==> src/rtl/hc595_pkg.sv <==
// hc595_pkg: shared state encoding, 100 MHz board timing defaults and width helpers
package hc595_pkg;
  typedef enum logic [2:0] {
    IDLE       = 3'd0,
    SHIFT_LO   = 3'd1,
    SHIFT_HI   = 3'd2,
    LATCH_WAIT = 3'd3,
    LATCH_HIGH = 3'd4
  } state_e;
  localparam int CLK_DIV_100M     = 50;
  localparam int LATCH_SETUP_100M = 200;
  localparam int LATCH_WIDTH_100M = 200;
  function automatic int max3(input int a, input int b, input int c);
    return (a > b) ? ((a > c) ? a : c) : ((b > c) ? b : c);
  endfunction
  function automatic int clog2_min1(input int n);
    return (n > 1) ? $clog2(n) : 1;
  endfunction
endpackage

==> src/rtl/hc595_shifter_tick_timer.sv <==
// hc595_shifter_tick_timer: loadable down-counter with terminal-count flag
// ports: load_i/val_i load a count, tc_o is high while the count is zero
module hc595_shifter_tick_timer #(
  parameter int W = 1
) (
  input  logic         clk,
  input  logic         rst,
  input  logic         load_i,
  input  logic [W-1:0] val_i,
  output logic         tc_o
);
  logic [W-1:0] cnt_q, cnt_d;
  assign tc_o  = cnt_q == '0;
  assign cnt_d = load_i ? val_i : (tc_o ? cnt_q : cnt_q - W'(1));
  always_ff @(posedge clk) cnt_q <= rst ? '0 : cnt_d;
endmodule

==> src/rtl/hc595_shifter.sv <==
// hc595_shifter: serialises one word MSB first into a 74HC595 chain, then pulses RCLK
// ports: data_in/load/ready upstream handshake; ser/srclk/rclk HC595 pins; done one-cycle strobe
module hc595_shifter
  import hc595_pkg::*;
#(
  parameter int DATA_WIDTH  = 16,
  parameter int CLK_DIV     = CLK_DIV_100M,
  parameter int LATCH_SETUP = LATCH_SETUP_100M,
  parameter int LATCH_WIDTH = LATCH_WIDTH_100M
) (
  input  logic                  clk,
  input  logic                  rst,
  input  logic [DATA_WIDTH-1:0] data_in,
  input  logic                  load,
  output logic                  ready,
  output logic                  ser,
  output logic                  srclk,
  output logic                  rclk,
  output logic                  done
);
  localparam int CW = clog2_min1(max3(CLK_DIV, LATCH_SETUP, LATCH_WIDTH));
  localparam int BW = clog2_min1(DATA_WIDTH);
  state_e                state_q, state_d;
  logic [DATA_WIDTH-1:0] shreg_q, shreg_d;
  logic [BW-1:0]         bit_q, bit_d;
  logic                  ser_q, ser_d, srclk_q, srclk_d, rclk_q, rclk_d, done_q, done_d;
  logic                  tld, tc;
  logic [CW-1:0]         tval;
  hc595_shifter_tick_timer #(.W(CW)) u_tmr (
    .clk    (clk),
    .rst    (rst),
    .load_i (tld),
    .val_i  (tval),
    .tc_o   (tc)
  );
  assign ready = state_q == IDLE;
  assign ser   = ser_q;
  assign srclk = srclk_q;
  assign rclk  = rclk_q;
  assign done  = done_q;
  // each timed state is entered with the timer loaded to its length minus one, so tc marks its last cycle
  always_comb begin
    state_d = state_q;
    shreg_d = shreg_q;
    bit_d   = bit_q;
    ser_d   = ser_q;
    srclk_d = srclk_q;
    rclk_d  = rclk_q;
    done_d  = 1'b0;
    tld     = 1'b0;
    tval    = CW'(CLK_DIV - 1);
    case (state_q)
      IDLE: if (load) begin
        shreg_d = data_in;
        ser_d   = data_in[DATA_WIDTH-1];
        srclk_d = 1'b0;
        bit_d   = '0;
        tld     = 1'b1;
        state_d = SHIFT_LO;
      end
      SHIFT_LO: if (tc) begin
        srclk_d = 1'b1;
        tld     = 1'b1;
        state_d = SHIFT_HI;
      end
      SHIFT_HI: if (tc) begin
        srclk_d = 1'b0;
        tld     = 1'b1;
        if (bit_q == BW'(DATA_WIDTH - 1)) begin
          tval    = CW'(LATCH_SETUP - 1);
          state_d = LATCH_WAIT;
        end else begin
          bit_d   = bit_q + BW'(1);
          shreg_d = shreg_q << 1;
          ser_d   = shreg_d[DATA_WIDTH-1];
          state_d = SHIFT_LO;
        end
      end
      LATCH_WAIT: if (tc) begin
        rclk_d  = 1'b1;
        tld     = 1'b1;
        tval    = CW'(LATCH_WIDTH - 1);
        state_d = LATCH_HIGH;
      end
      LATCH_HIGH: if (tc) begin
        rclk_d  = 1'b0;
        done_d  = 1'b1;
        state_d = IDLE;
      end
      default: state_d = IDLE;
    endcase
  end
  always_ff @(posedge clk) begin
    if (rst) begin
      state_q <= IDLE;
      shreg_q <= '0;
      bit_q   <= '0;
      ser_q   <= 1'b0;
      srclk_q <= 1'b0;
      rclk_q  <= 1'b0;
      done_q  <= 1'b0;
    end else begin
      state_q <= state_d;
      shreg_q <= shreg_d;
      bit_q   <= bit_d;
      ser_q   <= ser_d;
      srclk_q <= srclk_d;
      rclk_q  <= rclk_d;
      done_q  <= done_d;
    end
  end
endmodule

==> config.mk <==
export PLATFORM = ihp-sg13g2
export DESIGN_NAME = hc595_shifter
export DESIGN_NICKNAME = d
export VERILOG_FILES = /design/src/rtl/hc595_pkg.sv /design/src/rtl/hc595_shifter_tick_timer.sv /design/src/rtl/hc595_shifter.sv
export SDC_FILE = /design/constraint.sdc
export NUM_CORES = 1
export LEC_CHECK = 0
export BUFFER_PORTS_ARGS = -buffer_cell sg13g2_buf_4
export CAP_MARGIN = 10
export CORE_MARGIN = 20
export CORE_UTILIZATION = 54
export CTS_CLUSTER_SIZE = 8
export DETAILED_ROUTE_END_ITERATION = 10
export HOLD_SLACK_MARGIN = 0.06
export PLACE_DENSITY = 0.83
export SLEW_MARGIN = 20
export SYNTH_ARGS = -nofsm -noshare
export SYNTH_HDL_FRONTEND = slang
export SYNTH_HIERARCHICAL = 1
export SYNTH_SLANG_ARGS = --single-unit
==> constraint.sdc <==
create_clock -name clk -period 4.09 [get_ports clk]
set_clock_uncertainty 0.1 [all_clocks]
set_input_delay 0.2045 -clock clk [delete_from_list [all_inputs] [get_ports clk]]
set_output_delay 0.2045 -clock clk [all_outputs]
set_load 0.02 [all_outputs]
==> results of run 1 <==
through the flow:
| step | area (µm²) | cells |
|---|---|---|
| 5_1_grt | 4290 | 304 |
| 2_1_floorplan | 3630 | 253 |
| 4_1_cts | 4230 | 300 |
| 3_5_place_dp | 3920 | 276 |
| 6_report | 4290 | 304 |
| 3_3_place_gp | 3920 | 276 |
routing by layer:
metal	wire length [µm]	part of all wire, %	GRT usage [%]	vias up
Metal3	2300	39	8.56	45
Metal4	199	3.4	0	0
Metal2	3360	57	17.2	704
Metal5	0	0	0	-
Metal1	-	-	-	908
worst max-delay path, delay by kind of cell (launching register included):
| family | cells | cell delay, ns |
|---|---|---|
| AND/OR/NAND/NOR | 4 | 1.13 |
| buffers and inverters | 2 | 0.32 |
| flip-flops | 1 | 0.22 |
| AO/OA/AOI/OAI | 2 | 0.17 |
power by group:
part           switching [mW]  internal [mW]
registers              0.0363          0.557
clock network          0.0811         0.0849
logic                   0.160          0.125
total                   0.277          0.767
final timing paths:
check | from | endpoint | slack, ns
setup / recovery | u_tmr/cnt_q[0] | shreg_q[5] | 2.01
hold / removal | data_in[9] | shreg_q[9] | 0.07
setup reg to reg | u_tmr/cnt_q[0] | shreg_q[5] | 2.01
hold reg to reg | srclk | srclk | 0.20
synth_stat cells, drive strengths merged (4+ instances only):
cell,instances
a21oi,13
nor4,4
nand2b,4
inv,40
nor2,15
dfrbpq,34
a22oi,4
nand3,6
o21ai,21
nor2b,5
nor3,7
nand2,8
buf,15
a221oi,19
sequential cells by signal, indices dropped and copies added (netlist names):
signal,flops
bit_q,4
done,1
shreg_q,15
ser,1
srclk,1
state_q,3
rclk,1
u_tmr/cnt_q,8
cell families after synthesis:
| kind of cell | Yosys count | share of synthesized area (%) |
|---|---|---|
| mux | 2 | 1.07 |
| compound gates | 60 | 19.6 |
| flops | 34 | 49.1 |
| other cells | 3 | 0.642 |
| buf+inv | 55 | 11.0 |
| simple gates | 63 | 17.3 |
| xor+xnor | 3 | 1.28 |
cell type report:
type	count	area, µm²
Clock buffer	9	131
Clock inverter	6	32.7
Sequential cell	34	1670
Timing Repair Buffer	51	655
Multi-Input combinational cell	128	1330
Inverter	40	218
Tie cell	36	261
Fill cell	280	1660
==> results.sh, run 1 <==
export IMPL_viasPerCell=5.45
export IMPL_grt_antenna_before_repair=0
export IMPL_holdWs_ns=0.0681
export IMPL_htreeDepth=3
export IMPL_synth_ff_latch_count=34
export IMPL_hold_buffers=9
export IMPL_grt_max_degree=9
export IMPL_synth_ff_type="dfrbpq_1"
export IMPL_final_nets=319
export IMPL_drive_above_1_share_pct=11.2
export IMPL_area_growth_pct=26.6
export IMPL_holdPathStages=3
export IMPL_crit_top_cell="or4_1"
export IMPL_ios=24
export IMPL_period_minus_slack_ns=2.08
export IMPL_wl_per_cell_um=19.3
export IMPL_dieWidth_um=119
export IMPL_cpPeakStageDelay_ns=0.35
export IMPL_rows=20
export IMPL_synth_top_cell_area_share_pct=49.1
export IMPL_antennaDiodeCount=0
export IMPL_timing_fmax_ghz=0.480
export IMPL_route_detailed_drc=0
export IMPL_maxCapViolCount=0
export IMPL_ys_top_cells_by_area="dfrbpq_1 (49%), a221oi_1 (8.1%), inv_1 (6.4%)"
export IMPL_netlist_instances=220
export IMPL_grt_pass1_wl_um=9850
export IMPL_maxSlewViolCount=0
export IMPL_place_ws_ns=2.05
export IMPL_fin_tns_setup_ns=0
export IMPL_rr_worst_depth=8
export IMPL_initial_utilization_pct=57.0
export IMPL_cp_cell_sequence="or4_1 > or4_1 > inv_1 > nor2b_1 > nand3_1 > buf_1 > o21ai_1 > a221oi_1"
export IMPL_relSlewSlack_pct=86.8
export IMPL_post_cts_resized=0
export IMPL_path_clk_slew_ns=0.04
export IMPL_drt_wl_total_um=5860
export IMPL_io_buffers=23
export IMPL_cts_tree="done"
export IMPL_finalHoldViolations=0
export IMPL_arrival_ns=2.07
export IMPL_grt_usage_pct=6.15
export IMPL_hold_class="primary input to flop"
export IMPL_ir_drop_mv=1.32
export IMPL_p_per_area_nw_per_um2=243
export IMPL_syn_avg_cell_area_um2=15.4
export IMPL_cp_required_ns=4.07
export IMPL_status="finished clean"
export IMPL_post_cts_setup_buffers=0
export IMPL_cts_path_max_buffers=2
export IMPL_slowest_stage="nand3_1"
export IMPL_numCtsBuffers=9
export IMPL_ys_seq_area_share_pct=49.1
export IMPL_num_tap_cells=0
export IMPL_rsz0062_at_grt="no"
export IMPL_cts_num_sinks=34
export IMPL_power_mw=1.04
export IMPL_overflow=0
export IMPL_yosys_cell_types_count=32
export IMPL_core_um2=5950
export IMPL_setup_slack_ns=2.01
export IMPL_startpoint_type="flop"
export IMPL_tightest_slew_ns=0.330
export IMPL_synth_top_area_cell="dfrbpq_1"
export IMPL_drt_iter0_drc=109
export IMPL_crit_type="flop to flop"
export IMPL_vias=1657
export IMPL_first_pass_iters=4
export IMPL_setup_violations=0
export IMPL_final_util_pct=72.2
export IMPL_die_area_um2=14200
export IMPL_hpwl_um=4240
export IMPL_p_leak_nw=128
export IMPL_yosys_warnings=4
export IMPL_fp_dieH_um=119
export IMPL_min_period_over_period_pct=51.0
export IMPL_antenna_left=0
export IMPL_cp_max_fo=8
export IMPL_first_global_vias=1701
export IMPL_synth_area_um2=3390
export IMPL_root_buffer="buf_4"
export IMPL_gp_congestion=0.482
export IMPL_clk_latency_ns=0.22
export IMPL_drv_fanout=0
export IMPL_layout_common_cells="inv_1 (46), tiehi (35), dfrbpq_1 (34)"
export IMPL_worstSetupEndpointType="flop"
export IMPL_mostFrequentLayoutCell="inv_1"
(Power assumes the default switching activity.)
==> run 2: changes to the inputs <==
Clock period 4.09 ns to 2.1 ns, I/O delays scaled along.
==> run 2 against run 1 <==
Net effect: worst hold slack improved by 0.13 ns; cell count rose by 1.6%; highest routed layer unchanged; register-to-register slack got worse by 1.9 ns; clock power rose by 95%; die area did not move; wire length rose by 7.0%; global-route usage rose by 0.34 points; power rose by 95%; non-clock buffer count rose by 5; count of clock-buffer cells in the layout did not move; largest cell class unchanged.
==> results.sh, run 2 (synthesis results as in run 1) <==
export IMPL_numCtsBuffers=9
export IMPL_fin_area_um2=4380
export IMPL_die_area_um2=14200
export IMPL_grt_pass1_wl_um=10000
export IMPL_p_leak_nw=125
export IMPL_relSlewSlack_pct=90.7
export IMPL_cts_tree="done"
export IMPL_hold_buffers=18
export IMPL_ir_drop_mv=9.89
export IMPL_final_nets=324
export IMPL_drt_wl_total_um=6270
export IMPL_critical_path_top_delay_family="simple AND/OR/NAND/NOR gates"
export IMPL_dieWidth_um=119
export IMPL_rr_worst_depth=8
export IMPL_slowest_stage="or4_1"
export IMPL_num_tap_cells=0
export IMPL_post_dp_cell_area_um2=3920
export IMPL_critPathLaunch="u_tmr/cnt_q[0]"
export IMPL_finalHoldViolations=0
export IMPL_cpPeakStageDelay_ns=0.28
export IMPL_clk_latency_ns=0.22
export IMPL_crit_type="flop to flop"
export IMPL_initial_utilization_pct=57.0
export IMPL_route_detailed_drc=0
export IMPL_cts_path_max_buffers=2
export IMPL_overflow=0
export IMPL_setup_violations=0
export IMPL_top_register="shreg_q"
export IMPL_ios=24
export IMPL_timing_fmax_ghz=0.509
export IMPL_core_um2=5950
export IMPL_status="finished clean"
export IMPL_drive_above_1_share_pct=11.0
export IMPL_startpoint_type="flop"
export IMPL_tightest_slew_ns=0.233
export IMPL_instances_no_fill=309
export IMPL_path_clk_slew_ns=0.04
export IMPL_mostFrequentLayoutCell="inv_1"
export IMPL_hold_class="flop to flop"
export IMPL_holdPathStages=2
export IMPL_drt_iter0_drc=137
export IMPL_antenna_left=0
export IMPL_fin_tns_setup_ns=0
export IMPL_antennaDiodeCount=0
export IMPL_cp_max_fo=8
export IMPL_rsz0062_at_grt="no"
export IMPL_min_period_over_period_pct=93.5
export IMPL_root_buffer="buf_4"
export IMPL_setup_slack_ns=0.136
export IMPL_drv_fanout=0
export IMPL_vias=1710
export IMPL_cp_cell_sequence="or4_1 > or4_1 > inv_1 > buf_1 > nor3_1 > a21o_1 > buf_1 > a221oi_1"
export IMPL_cts_num_sinks=34
export IMPL_hpwl_um=4220
export IMPL_maxSlewViolCount=0
export IMPL_grt_antenna_before_repair=0
export IMPL_arrival_ns=1.93
export IMPL_area_growth_pct=29.0
export IMPL_first_global_vias=1676
export IMPL_top_regs="shreg_q: 15 flops, u_tmr/cnt_q: 8 flops, bit_q: 4 flops"
export IMPL_post_cts_resized=0
export IMPL_htreeDepth=3
export IMPL_cp_required_ns=2.07
export IMPL_io_buffers=23
export IMPL_grt_usage_pct=6.49
export IMPL_timing_rr_start="u_tmr/cnt_q[0]"
export IMPL_cp_depth=8
export IMPL_grt_max_degree=9
export IMPL_largest_register_ffs=15
export IMPL_place_ws_ns=0.183
export IMPL_fp_dieH_um=119
export IMPL_layout_common_cells="inv_1 (46), tiehi (35), dfrbpq_1 (34)"
export IMPL_wl_per_cell_um=20.3
export IMPL_maxCapViolCount=0
export IMPL_post_cts_setup_buffers=0
export IMPL_dp_cells=276
export IMPL_worstSetupEndpointType="flop"
export IMPL_gp_congestion=0.483
export IMPL_rows=20
export IMPL_first_pass_iters=4
export IMPL_p_per_area_nw_per_um2=465
export IMPL_period_minus_slack_ns=1.96
export IMPL_hp_start="srclk"
export IMPL_crit_buf_inv=3
export IMPL_viasPerCell=5.53
-- run 2: stage by stage --
stage / hold WS (ns) / util [%] / total power [mW]
after floorplan: 0.0577 / - / 1.59
final: 0.203 / 73.5 / 2.04
after global routing: 0.219 / 73.5 / 2.15
after CTS: 0.207 / 73.5 / 2.03
after detailed placement: 0.159 / 65.9 / 1.69
after global placement: 0.157 / 65.9 / 1.68
-- run 2: worst paths after layout --
check | slack [ns] | to
max reg2reg | 0.14 | shreg_q[4]
min | 0.20 | srclk
max | 0.14 | shreg_q[4]
min reg2reg | 0.20 | srclk
-- run 2: per-layer routing --
metal	wire, µm	vias to the layer above	share of wire [%]	GRT usage (%)
Metal4	315	0	5.0	0
Metal1	-	917	-	-
Metal3	2340	59	37	8.03
Metal2	3620	734	58	19.5
Metal5	0	-	0	0
-- run 2: worst min-delay path: stages, from the launching register on --
cell	delay, ns
dfrbpq_1	0.18
inv_1	0.03
a221oi_1	0.06
-- run 2: final cells by class --
type | instances | area (µm²)
tie | 36 | 261
clock buffer | 9 | 131
clock inverter | 6 | 32.7
multi-input combinational | 128 | 1330
fill | 275 | 1570
sequential | 34 | 1670
inverter | 40 | 218
timing repair buffer | 56 | 737
-- run 2: where the power goes --
part / switching (mW) / internal, mW
registers: 0.0739 / 1.09
logic: 0.305 / 0.248
clock network: 0.159 / 0.165
==> run 3: changes to the inputs <==
Settings changed: RECOVER_POWER from default to 50.
==> run 3 against run 2 <==
Net effect: wire length grew 0.21%; global-route usage is the same; sequential cell count is the same; non-clock buffer count is the same; die area is the same; combinational power shrank 2%; via count grew 0.35%; fmax shrank 0.26%; largest power group unchanged.
==> results.sh, run 3 (synthesis results as in run 1) <==
export IMPL_relSlewSlack_pct=89.3
export IMPL_hold_class="flop to flop"
export IMPL_worstSetupEndpointType="flop"
export IMPL_htreeDepth=3
export IMPL_first_pass_iters=4
export IMPL_rows=20
export IMPL_rr_worst_depth=8
export IMPL_wl_metal4_um=333
export IMPL_top_register="shreg_q"
export IMPL_min_period_over_period_pct=93.8
export IMPL_critPathLaunch="u_tmr/cnt_q[0]"
export IMPL_overflow=0
export IMPL_setup_violations=0
export IMPL_gp_congestion=0.483
export IMPL_critPathCapture="shreg_q[4]"
export IMPL_regArea_um2=1670
export IMPL_numCtsBuffers=9
export IMPL_fin_tns_setup_ns=0
export IMPL_slowest_stage="or4_1"
export IMPL_route_detailed_drc=0
export IMPL_n_fill_cell=278
export IMPL_post_cts_setup_buffers=0
export IMPL_drive_above_1_share_pct=9.39
export IMPL_crit_type="flop to flop"
export IMPL_dieWidth_um=119
export IMPL_die_area_um2=14200
export IMPL_mostFrequentLayoutCell="inv_1"
export IMPL_cp_required_ns=2.07
export IMPL_startpoint_type="flop"
export IMPL_clk_latency_ns=0.22
export IMPL_finalHoldViolations=0
export IMPL_multi_input_area_um2=1320
export IMPL_vias=1716
export IMPL_dp_cells=276
export IMPL_reg2reg_slack_ns=0.13
export IMPL_timing_rr_start="u_tmr/cnt_q[0]"
export IMPL_antenna_left=0
export IMPL_wl_per_cell_um=20.3
export IMPL_period_minus_slack_ns=1.97
export IMPL_final_util_pct=72.9
export IMPL_maxSlewViolCount=0
export IMPL_largest_register_ffs=15
export IMPL_grt_usage_pct=6.49
export IMPL_cp_max_fo=8
export IMPL_routed_wl_metal3_um=2360
export IMPL_hpwl_um=4220
export IMPL_cts_tree="done"
export IMPL_drt_metal2_wl_um=3590
export IMPL_grt_antenna_before_repair=0
export IMPL_grt_pass1_wl_um=10000
export IMPL_io_buffers=23
export IMPL_instances_no_fill=309
export IMPL_layout_common_cells="inv_1 (46), tiehi (35), dfrbpq_1 (34)"
export IMPL_area_growth_pct=27.9
export IMPL_top_regs="shreg_q: 15 flops, u_tmr/cnt_q: 8 flops, bit_q: 4 flops"
export IMPL_maxCapViolCount=0
export IMPL_cp_cell_sequence="or4_1 > or4_1 > inv_1 > buf_1 > nor3_1 > a21o_1 > buf_1 > a221oi_1"
export IMPL_viasPerCell=5.55
export IMPL_drv_fanout=0
export IMPL_root_buffer="buf_4"
export IMPL_drt_iter0_drc=151
export IMPL_p_leak_nw=126
export IMPL_timing_fmax_ghz=0.508
export IMPL_fp_dieH_um=119
export IMPL_tightest_slew_ns=0.268
export IMPL_r2r_end="shreg_q[4]"
export IMPL_first_global_vias=1676
export IMPL_core_um2=5950
export IMPL_ios=24
export IMPL_final_nets=324
export IMPL_cts_num_sinks=34
export IMPL_grt_max_degree=9
export IMPL_p_per_area_nw_per_um2=467
export IMPL_rsz0062_at_grt="no"
export IMPL_initial_utilization_pct=57.0
export IMPL_antennaDiodeCount=0
export IMPL_arrival_ns=1.94
export IMPL_status="finished clean"
export IMPL_cpPeakStageDelay_ns=0.28
export IMPL_num_tap_cells=0
export IMPL_drt_wl_total_um=6280
export IMPL_cts_path_max_buffers=2
export IMPL_path_clk_slew_ns=0.04
export IMPL_ir_drop_mv=9.30
==> run 3: changes by cell type in the layout (fill, tap and decap cells not counted) <==
cell and change:
buf_1 +4, buf_4 -4, nor3_1 +1, nor3_2 -1
==> run 3: power by group <==
part	switching (mW)	internal, mW
clock network	0.160	0.165
registers	0.0728	1.09
logic	0.305	0.240
total	0.537	1.49
==> run 3: through the flow <==
stage | hold slack [ns] | setup WS (ns) | cell area [µm²] | total power, mW
after global placement | 0.157 | 0.291 | 3920 | 1.68
after detailed placement | 0.159 | 0.183 | 3920 | 1.69
after CTS | 0.207 | 0.168 | 4380 | 2.03
after floorplan | 0.0577 | 0.379 | 3630 | 1.59
after global routing | 0.219 | 0.00433 | 4340 | 2.14
final | 0.201 | 0.131 | 4340 | 2.03
==> run 3: final cells by class <==
type	count	area share, %
Inverter	40	5.02
Clock buffer	9	3.01
Multi-Input combinational cell	128	30.5
Tie cell	36	6.02
Clock inverter	6	0.753
Timing Repair Buffer	56	16.3
Sequential cell	34	38.4
==> run 3: worst min path at each step <==
stage                      from             end  depth (start not counted)
floorplan                   rst  u_tmr/cnt_q[2]                          1
CTS                         ser             ser                          2
global route        shreg_q[11]     shreg_q[11]                          2
finish                    srclk           srclk                          2
global placement            rst           srclk                          2
detailed placement          rst           srclk                          2
==> run 3: worst max-delay path: cells and delay by family (launching register included) <==
kind | cells | cell delay [ns]
AND/OR/NAND/NOR | 3 | 0.66
buffers and inverters | 3 | 0.45
AO/OA/AOI/OAI | 2 | 0.39
flip-flops | 1 | 0.22
==> run 3: layer usage <==
| layer | global-route usage, % | part of all wire, % | vias to the layer above |
|---|---|---|---|
| Metal1 | - | - | 917 |
| Metal2 | 19.5 | 57 | 736 |
| Metal3 | 8.03 | 38 | 61 |
| Metal4 | 0 | 5.3 | 2 |
| Metal5 | 0 | 0.032 | - |
==> run 3: timing repair <==
action	4_1_cts	5_1_grt
hold endpoints to repair	20	0
gates resized for setup	0	0
hold buffers	18	0
